## src/rtl/axis_pkg.sv

```systemverilog
// Shared AXI-Stream types for the frame FIFO and its users.
package axis_pkg;

  localparam int unsigned AXIS_DATA_W = 8;

  // One stream beat as stored in the FIFO: end-of-frame marker above the data.
  typedef struct packed {
    logic                   last;
    logic [AXIS_DATA_W-1:0] data;
  } axis_beat_t;

endpackage

```

## src/rtl/axis_fifo_mem.sv

```systemverilog
// DEPTH x WIDTH register-array storage: synchronous write, asynchronous read.
module axis_fifo_mem #(
  parameter  int unsigned DEPTH = 16,
  parameter  int unsigned WIDTH = 9,
  localparam int unsigned AW    = $clog2(DEPTH)
) (
  input  logic             clk,
  input  logic             we,
  input  logic [AW-1:0]    waddr,
  input  logic [WIDTH-1:0] wdata,
  input  logic [AW-1:0]    raddr,
  output logic [WIDTH-1:0] rdata
);

  logic [WIDTH-1:0] mem [DEPTH];

  // Contents are never reset; the pointers alone define what is valid.
  always_ff @(posedge clk) begin
    if (we) begin
      mem[waddr] <= wdata;
    end
  end

  assign rdata = mem[raddr];

endmodule

```

## src/rtl/axis_frame_fifo.sv

```systemverilog
// First-word-fall-through AXI-Stream FIFO that also tracks how many complete
// frames (stored beats with tlast set) it currently holds.
module axis_frame_fifo
  import axis_pkg::*;
#(
  parameter  int unsigned DATA_W = AXIS_DATA_W,
  parameter  int unsigned DEPTH  = 16,
  localparam int unsigned CNT_W  = $clog2(DEPTH) + 1
) (
  input  logic              clk,
  input  logic              rst,
  input  logic [DATA_W-1:0] s_axis_tdata,
  input  logic              s_axis_tvalid,
  input  logic              s_axis_tlast,
  output logic              s_axis_tready,
  output logic [DATA_W-1:0] m_axis_tdata,
  output logic              m_axis_tvalid,
  output logic              m_axis_tlast,
  input  logic              m_axis_tready,
  output logic [CNT_W-1:0]  level,
  output logic [CNT_W-1:0]  frames,
  output logic              full,
  output logic              empty
);

  localparam int unsigned AW = $clog2(DEPTH);
  localparam int unsigned PW = AW + 1;

  logic [PW-1:0]     wr_ptr;
  logic [PW-1:0]     rd_ptr;
  logic [DATA_W:0]   head;
  logic [DATA_W:0]   wr_beat;
  logic              full_c;
  logic              empty_c;
  logic              push;
  logic              pop;
  logic              push_last;
  logic              pop_last;

  // Pointers carry one extra wrap bit so full and empty are distinguishable.
  assign full_c  = (wr_ptr[AW-1:0] == rd_ptr[AW-1:0]) && (wr_ptr[AW] != rd_ptr[AW]);
  assign empty_c = (wr_ptr == rd_ptr);

  assign push      = s_axis_tvalid && !full_c;
  assign pop       = !empty_c && m_axis_tready;
  assign push_last = push && s_axis_tlast;
  assign pop_last  = pop && head[DATA_W];

  assign wr_beat = {s_axis_tlast, s_axis_tdata};

  axis_fifo_mem #(
    .DEPTH (DEPTH),
    .WIDTH (DATA_W + 1)
  ) u_mem (
    .clk   (clk),
    .we    (push),
    .waddr (wr_ptr[AW-1:0]),
    .wdata (wr_beat),
    .raddr (rd_ptr[AW-1:0]),
    .rdata (head)
  );

  always_ff @(posedge clk) begin
    if (rst) begin
      wr_ptr <= '0;
      rd_ptr <= '0;
      frames <= '0;
    end else begin
      if (push) begin
        wr_ptr <= wr_ptr + PW'(1);
      end
      if (pop) begin
        rd_ptr <= rd_ptr + PW'(1);
      end
      // A frame end entering and one leaving in the same cycle cancel out.
      case ({push_last, pop_last})
        2'b10:   frames <= frames + CNT_W'(1);
        2'b01:   frames <= frames - CNT_W'(1);
        default: frames <= frames;
      endcase
    end
  end

  // Pointer difference modulo 2*DEPTH is exactly the occupancy.
  assign level = CNT_W'(wr_ptr - rd_ptr);
  assign full  = full_c;
  assign empty = empty_c;

  assign s_axis_tready = !full_c;
  assign m_axis_tvalid = !empty_c;

  // Head is masked while empty so unreset storage never leaks onto the bus.
  assign m_axis_tdata = empty_c ? '0 : head[DATA_W-1:0];
  assign m_axis_tlast = empty_c ? 1'b0 : head[DATA_W];

endmodule

```

## config.mk

```make
export PLATFORM = ihp-sg13g2
export DESIGN_NAME = axis_frame_fifo
export DESIGN_NICKNAME = d
export VERILOG_FILES = /design/src/rtl/axis_pkg.sv /design/src/rtl/axis_fifo_mem.sv /design/src/rtl/axis_frame_fifo.sv
export SDC_FILE = /design/constraint.sdc
export NUM_CORES = 1
export LEC_CHECK = 0
export ABC_AREA = 1
export ABC_CLOCK_PERIOD_IN_PS = 4100
export BUFFER_PORTS_ARGS = -buffer_cell sg13g2_buf_2
export CAP_MARGIN = 20
export CORE_MARGIN = 24
export CORE_UTILIZATION = 25
export DETAILED_ROUTE_END_ITERATION = 12
export SYNTH_ARGS = -nofsm -noshare
export SYNTH_HDL_FRONTEND = slang
export SYNTH_SLANG_ARGS = --single-unit
```

## constraint.sdc

```tcl
create_clock -name clk -period 4.1 [get_ports clk]
set_clock_uncertainty 0.05 [all_clocks]
set_input_delay 0.41 -clock clk [delete_from_list [all_inputs] [get_ports clk]]
set_output_delay 0.41 -clock clk [all_outputs]
set_load 0.01 [all_outputs]
```

Yosys cells after proc, flatten, opt, wreduce, memory -nomap -nowiden
Memory sizes are Yosys's and may differ from the RTL's. A register that Yosys moved wholly into a read port is not among the register bits.
Cells that the tools add are included.
{"block": "totals", "regBits": 15, "mem_bits_rw": 144, "inputBits": 13, "out_inout_bits": 23, "wordCells": 29, "n_memories": 1}
{"block": "classes", "add_sub_neg": 5, "eq_ne": 5, "n_mux": 7, "reduce_logical": 8}
{"memory": "u_mem.mem", "words": 16, "word_bits": 9, "read_ports": 1, "rd_ports_with_merged_regs": 1, "write_ports": 1, "line": "axis_fifo_mem.sv:15", "text": "logic [WIDTH-1:0] mem [DEPTH];"}
{"op": "adder 5 x 1 -> 5 bit (second input constant)", "count": 3}
{"op": "case mux 5 bit (2 select lines)", "count": 1}
{"op": "2-to-1 mux 4 bit", "count": 2}
{"op": "2-to-1 mux 8 bit", "count": 1}
{"op": "== test 5 bit", "count": 1}
{"op": "logical AND 1 bit", "count": 5}
{"op": "subtractor 5 x 1 -> 5 bit (second input constant)", "count": 1}
{"op": "subtractor 5 bit", "count": 1}
{"op": "== test 4 bit", "count": 1}
{"op": "2-to-1 mux 1 bit", "count": 3}
{"op": "== test 2 x 1 -> 1 bit (second input constant)", "count": 1}
{"op": "== test 2 bit (second input constant)", "count": 1}
{"op": "logical NOT 1 bit", "count": 2}
{"op": "nonzero test 2 bit", "count": 1}
{"op": "!= test 1 bit", "count": 1}

Longest topological paths before layout
Gate-level depths: netlist (run 1).
{"block": "logic_depth", "word_depth": 7, "depth_mapped": 15}

Hierarchy
From an unflattened synthesis (run 1), not the netlist that was laid out.
{"block": "unflattened", "cells_unflattened": 1019, "area_unflattened_um2": 15226.4}
{"module": "axis_fifo_mem", "n_inst": 1, "cells_per_inst": 881, "area_per_inst_um2": 13393.9, "seq_area_each_um2": 7054.4}
{"module": "axis_frame_fifo", "n_inst": 1, "cells_per_inst": 138, "area_per_inst_um2": 1832.5, "seq_area_each_um2": 734.8}

Least setup slack after synthesis (run 1)
Ideal clock, no wire load.
{"block": "synth_timing", "kind": "reg-to-output", "from": "register (tool-made name)", "to": "output port m_axis_tdata[0]", "arrival_ns": 1.033, "required_time_ns": 3.640, "setup_slack_ns": 2.607, "path_stages_with_launch": 8, "n_path_buf": 3, "cell_sequence": "dfrbpq_1 buf_4 buf_1 buf_1 a21oi_1 a221oi_1 nor3_1 nor3_1"}
{"element": "to (decl)", "line": "axis_frame_fifo.sv:16", "text": "output logic [DATA_W-1:0] m_axis_tdata,"}

==> results of run 1 <==
-- logic make-up after synthesis --
group	Yosys count
xor+xnor	8
buf+inv	119
flops	163
other cells	1
simple gates	353
compound gates	259
-- where the power goes --
group | total [mW] | switching [mW] | internal (mW)
logic | 0.324 | 0.204 | 0.120
registers | 2.36 | 0.0499 | 2.31
clock network | 1.69 | 0.529 | 1.16
total | 4.37 | 0.782 | 3.59
-- area by class of cell --
cell class,instances,area share (%)
flip-flops and latches,163,46.2
multi-input cells,620,31.1
clock buffers,49,8.71
tie cells,163,6.85
repair buffers,122,5.50
inverters,46,1.49
clock inverters,3,0.0946
-- per-stage QoR --
stage / instances / setup slack (ps) / instance area (um2)
after floorplan: 1065 / 2610 / 15400
after global placement: 1114 / 2000 / 15700
after detailed placement: 1114 / 1960 / 15700
after CTS: 1166 / 1580 / 17300
after global routing: 1166 / 1440 / 17300
final: 1166 / 1610 / 17300
-- flip-flops by register name, indices dropped and copies added, names as in the netlist, named ones only --
signal / count
frames: 5
rd_ptr: 5
u_mem.mem: 144
wr_ptr: 5
-- synth_stat cells, types with 6 or more instances --
master      n
o21ai_1   140
buf_4       7
nor2_1     32
nor2b_1     6
a221oi_1   32
dfrbpq_1  163
nand2_1   248
a21oi_1    86
buf_1      44
nand2b_1    6
buf_2      21
nor3_1     35
nand3_1    14
inv_1      44
-- metal layers --
layer,vias to the layer above,global-route usage (%)
Metal3,82,7.45
Metal4,0,0.125
Metal5,-,0
Metal1,3519,-
Metal2,3012,11.0
-- worst max-delay path, delay by kind of cell, from the launching register on --
| family | cells | cell delay (ps) |
|---|---|---|
| compound gates | 2 | 360 |
| simple gates | 2 | 250 |
| flops | 1 | 190 |
| buf+inv | 5 | 880 |
-- worst max path at each step --
stage | start | to | slack (ps)
2_1_floorplan | register | m_axis_tdata[0] | 2610
3_3_place_gp | register | m_axis_tdata[5] | 2000
3_5_place_dp | register | m_axis_tdata[7] | 1960
4_1_cts | register | m_axis_tdata[7] | 1580
5_1_grt | register | m_axis_tdata[7] | 1440
6_report | register | m_axis_tdata[7] | 1610
==> run summary, run 1 <==
The detailed router finished its first iteration with 313 violations. For the worst reg-to-reg setup slack, the log shows 2070 ps. The logs give 903 for the cell count after synthesis and 30.9% for the final cell utilization of the core.

Path class of the lowest-slack min-delay path: primary input to register. At the pin with the least slew margin, the transition time is 333 ps. By area, the combinational part of the netlist is dominated by simple AND/OR/NAND/NOR gates. The layout filler cell count was 3737; the max-capacitance violation count was 0. Number of antenna violations at the first check in global routing: 0. The total power per unit cell area works out to 253 mW/mm2. The capture endpoint of the worst hold path is frames[2].

The number of pins with negative max-slew slack in the final report was 0. Top cell type by total area after synthesis: dfrbpq_1. The sequential cells in the finished layout cover a total of 0.00799 mm2.

Parity-gate share of the synthesized area counting xor and xnor cells: 0.815%. The clock-pin slew on the worst setup and hold paths was 30 ps; the I/O pin count was 36. TritonCTS built the clock tree.

The horizontal die dimension works out to 287 um. The dominant synthesized flop cell was dfrbpq_1. Dividing the detail-routed via count by the number of cells gives 5.67.

The number of hold violations in the final report came out at 0. Summed over all cells, the static leakage comes to 2490 nW. Dividing the detail-routed wire length by the instance count gives 24.2 um.

CTS built an H-tree with a depth of 5. For the TritonCTS sink count, the log shows 163. The final reports fail on max-fanout violations. Setup TNS after final layout: 0 ps. Routed length on Metal2: 14900 um. The post-detailed-route DRC marker count was 0. STA classifies the critical path startpoint as a register. Entering global routing, the biggest net connects 17 pins. Summing all multi-input logic gate instances after layout gives 0.00537 mm2. Overall power consumption after layout is estimated at 4.37 mW. In this run the worst path has a maximum fanout of 8. The core outline area is 0.0559 mm2, and the number of distinct standard cells referenced by the synthesized netlist is 26.

Net count of the finished layout: 1178. For the total CTS buffers, the log shows 49. The cell count of the worst hold path is 2. In the post-synthesis netlist, the biggest area contributors are dfrbpq_1, nand2_1, o21ai_1, a21oi_1, a221oi_1.

The number of global-route vias before repair came out at 6639. After synthesis the netlist holds a flip-flop and latch count of 163. At the worst endpoint, the required time is 3640 ps.

Cell repeated most along the worst path: buf_1. Number of buffers between clock root and the deepest sink: 3. The worst reg2reg path depth came out at 15. The half-perimeter wire length of the detailed placement result was 22100 um; the tightest hold margin was 130 ps. The run gives 62 as the standard-cell row count. The highest metal layer carrying signal wires in the routed design is Metal4. The fraction of the cycle the final worst path needs works out to 60.7%.

Of the total synthesized cell area, the portion taken by AND, OR, NAND and NOR gates is 19.1%. After synthesis, the largest area contributor takes up 56.0% of total cell area. For the worst setup path, the data arrival time is 2030 ps. The global-route wire length before repair is 43500 um, and the biggest cell delay along the critical path is 260 ps. Once the clock tree was built, the resizer swapped 0 gates to a different size. Number of setup violations in the final report: 0. The total iterations of the first detailed-routing run is 4. The post-synthesis average cell area is 15.8 um2, and the Metal3 wire length is 12700 um. The tools report the synthesis warning total as 1. The signal on the critical path passes through buf_1 > buf_1 > buf_1 > buf_1 > a21oi_1 > a221oi_1 > nor3_1 > nor3_1 > buf_2. Setup repair after global routing left no endpoint under its margin. Post-CTS timing repair inserted 0 buffers for setup. The run finished, with violations left. The number of buffers inserted by port buffering was 35; the overall overflow remaining after global route was 0.

Endpoint class of the critical path: an output port. In this run, post-CTS hold repair placed 0 buffers. Of the post-synthesis cell area, the part taken by muxes is 0%. The global-route usage over all layers is 4.54%. The worst hold path begins at rst. The number of antenna diodes in the final layout is 0. The synthesized netlist devotes 17.7% of its cell area to compound gates. The total length of routed Metal4 wires was 659 um; the maximum achievable frequency was 402 MHz.

Detailed routing inserted a total of 6613 vias. Compared with the post-synthesis result, the final layout area differs by 21.1%. The sequential area share after synthesis is 56.0%. The fraction of layout instances using a drive strength above 1 was 8.40%. In the layout the commonest cells are nand2_1, dfrbpq_1, tiehi, o21ai_1, buf_1. The flow inserted 0 tap cells.

The type of the worst setup path was register to output port. The logs give 0.477 for the final RePlAce weighted congestion and 370 ps for the clock latency at the later pin of the worst-skew pair. The reg-to-reg critical path endpoint was frames[4]. The height of the chip was 287 um; the synthesized area was 0.0143 mm2. The final routed wirelength across all metal layers came out at 28300 um. The logs give 86.7% for the worst-case headroom to the max-slew limit and 0.0823 mm2 for the area of the die. Counting I/O delays and the setup requirement, the final critical path takes 2490 ps. The tools report the clock root buffer as buf_8. The highest-delay cell along the critical path is a221oi_1.

VDD sags by at most 13300 uV. The logs give 0 for the number of nets still failing antenna checks after routing and 1 for the max-fanout violation count. The commonest non-fill, non-tap cell in the layout was nand2_1.

Once the floorplan was initialized, standard cells occupied 25.5% of the core.
Power figures use the tool's default switching activity.
==> run 2: changes to the inputs <==
ABC_AREA = 0   (was 1)
ABC_CLOCK_PERIOD_IN_PS = 2400   (was 4100)
clock period = 2.4 ns   (was 4.1 ns; I/O delays follow)
==> run 2 against run 1 <==
Compared with the run above:
- routed wire length fell by 9.4%
- design area about the same
- die area increased by 1.0%
- critical endpoint is now m_axis_tdata[3]
- largest cell class unchanged
- combinational power grew to 2.8 times the previous value
- worst hold slack lost 100 ps
- critical path depth fell by 3
- the flow still finishes with violations (max-fanout violations)
==> run summary, run 2 <==
The flow ran to the end, but the final reports show violations. The checks that failed: max-fanout violations. The initial cell density of the core is 25.7%, and the average detailed-routed wire length per instance is 31.5 um. The run gives 4 as the total iterations of the first detailed-routing run. The register with the most flip-flops was u_mem.mem. The total power per unit cell area is 458 mW/mm2. The max-fanout violation count is 1. In this run the vertical extent of the chip is 288 um. Setup violations remaining at the end of the flow were counted as 0. Routability-driven placement finished with a final weighted congestion of 0.442. The first global-routing pass estimated 38500 um of wire. For the maximum vdd drop, the log shows 3160 uV.

STA classifies the critical path startpoint as a register. The internal power component came out at 6.54 mW. For this design the top-level I/O count stands at 36.

TritonCTS sink count: 163. Capturing instance or port of the critical path: m_axis_tdata[3]. The buffers inserted during post-CTS setup optimization came out at 0. The max-capacitance violation count is 0. Summed over all nets, the half-perimeter wirelength after detailed placement is 18700 um. For this run, the post-layout net count is 824. The total overflow left after global routing is 0. The later pin in the worst-skew pair is clocked with a latency of 370 ps. For the worst flop-to-flop path, the logic depth is 7.

TritonCTS built the clock tree. The type of the worst setup path is register to output port. Counting instances in the post-synthesis netlist gives the leading cell types as dfrbpq_1, mux2_1, mux4_1, buf_1, nor2_1. The library cells used most frequently in the layout, excluding fill and tap cells, are dfrbpq_1, tiehi, mux2_1, buf_1, mux4_1.

The design received a total of 0 well taps at floorplan. The number of antenna violations at the first check in global routing was 0; the area growth from synthesis to layout was 19.6%. Setup repair after global routing left no endpoint under its margin. After layout, the worst path uses 93.5% of the clock period. Among all flip-flop cells after synthesis, the most frequent one is dfrbpq_1. The number of flip-flops in the largest register works out to 144.

STA puts the critical path data required time at 2110 ps. Of the total power, registers draw 52.4%. The logs give 0.0173 mm2 for the final design area excluding fillers and 34 for the number of distinct standard cells referenced by the synthesized netlist. For the synthesis warning total, the log shows 1. The most frequent cell after synthesis is dfrbpq_1. Net switching is 17.4% of the power. Entering global routing, the biggest net connects 17 pins. The total CTS buffers is 49, and the area of the die is 0.0831 mm2. In the final timing run, aggregate negative setup slack is 0 ps.

The worst register-to-register path has a setup slack of 490 ps. For the core outline area, the log shows 0.0562 mm2. The clock root buffer was buf_8.

In the routed design, unresolved DRC markers number 0. Via-per-instance ratio: 5.75. STA puts the critical path data arrival time at 1950 ps. The logs give 5091 for the number of global-route vias before repair and 55.3% for the sequential area share after synthesis. The highest net fanout along the worst path was 8; the number of pins with negative max-slew slack in the final report was 0. The clock-pin slew on the worst setup and hold paths is 30 ps, and the worst-case headroom to the max-slew limit is 77.1%.

The fraction of layout instances using a drive strength above 1 came out at 11.9%. For the pin with the worst max-slew slack, the measured transition is 573 ps. After synthesis the cells add up to 0.0144 mm2. For this block, the routed nets add up to 25600 um of wire.

The top-area cell type share of the netlist area was 55.3%. After the first detailed-routing iteration, the DRC count stood at 188. For this block, the via count after detailed routing is 4670. Once placement finished, the instance area stood at 0.0157 mm2.

The horizontal die dimension was 288 um; the number of register bits inferred by synthesis was 163. The tools report the number of nets still failing antenna checks after routing as 0. The run gives 0 as the number of diodes.

The number of hold violations in the final report is 0, and the total net switching power is 1.38 mW. The tools report the reg-to-reg critical path endpoint as u_mem.mem[6][5]. Global routing used 4.09% of the available tracks across all layers.

The minimum clock period after layout came out at 2240 ps. Yosys attributes the largest share of cell area to dfrbpq_1, mux2_1, mux4_1, buf_1, buf_8. The post-synthesis average cell area is 26.1 um2, and the power after layout is 7.91 mW.

Based on the critical path, the design can be clocked at up to 445 MHz. The biggest area contributor in the post-synthesis netlist is dfrbpq_1. The clock tree synthesis step divided the H-tree into 5 levels. The worst hold path belongs to the class primary input to register.

The startpoint identified for the worst register-to-register timing path is wr_ptr[0]. The static power due to leakage was 2550 nW. STA classifies the critical path endpoint as an output port. The initialized floorplan defines 62 standard-cell rows. Per report_power, the clock group accounts for 36.4% of the total.

Share of total power in combinational logic: 11.3%. Synthesis handed over a netlist of 554 instances. Port buffering added 35 buffers. The run gives 3 as the number of buffers between clock root and the deepest sink.
==> run 2: worst min path at each step <==
| stage | from | endpoint | slack, ps | depth (start not counted) |
|---|---|---|---|---|
| after CTS | s_axis_tdata[0] | u_mem.mem[0][0] | 9 | 2 |
| after global placement | u_mem.mem[15][8] | u_mem.mem[15][8] | 250 | 2 |
| final | s_axis_tdata[0] | u_mem.mem[0][0] | 30 | 2 |
| after global routing | s_axis_tdata[0] | u_mem.mem[0][0] | 3 | 2 |
| after floorplan | u_mem.mem[15][8] | u_mem.mem[15][8] | 210 | 2 |
| after detailed placement | u_mem.mem[15][8] | u_mem.mem[15][8] | 250 | 2 |
==> run 2: layer usage <==
layer / wire length, um / vias up / global-route usage, %
Metal1: - / 2513 / -
Metal2: 14200 / 2103 / 10.3
Metal3: 11100 / 50 / 6.37
Metal4: 263 / 4 / 0.0859
Metal5: 16 / - / 0
==> run 2: layout make-up <==
type | count | area [um2]
fillers | 3558 | 39000
clock buffers | 49 | 1500
tie cells | 163 | 1180
repair buffers | 103 | 855
clock inverters | 3 | 16.3
inverters | 10 | 54.4
flip-flops and latches | 163 | 7990
multi-input cells | 321 | 5660
==> run 2: cell families after synthesis <==
family | share of synthesized area (%)
multiplexers | 30.6
flip-flops | 55.3
AND/OR/NAND/NOR | 5.54
buffers and inverters | 5.42
AO/OA/AOI/OAI | 1.38
XOR/XNOR | 1.71
other | 0.0503
==> run 2: metrics by stage <==
stage               setup slack (ps)  util, %  instances  hold slack [ps]
detailed placement               493     27.9        756              255
global placement                 536     27.9        756              250
finish                           155     30.7        812             25.9
CTS                             90.9     30.7        811             9.32
global route                    13.1     30.7        812             3.13
floorplan                        913        -        716              212
==> run 2: repair_timing <==
item / 4_1_cts / 5_1_grt
endpoints found under the hold margin: 4 / 1
setup endpoints to repair: 0 / 3
gates resized for setup: 0 / 1
hold buffers: 3 / 1
==> run 2: power groups by stage <==
stage	clock network [mW]	registers, mW	logic, mW
after floorplan	0	4.13	0.698
after global placement	0	4.17	0.890
after detailed placement	0	4.18	0.897
after CTS	2.90	4.15	0.905
after global routing	3.02	4.17	0.970
final	2.88	4.15	0.891
==> run 2: worst max-delay path: stages, from the launching register on <==
cell      delay (ps)
dfrbpq_1         270
buf_1            280
buf_1            310
mux4_1           300
mux4_1           230
and2_1           100
buf_2             80
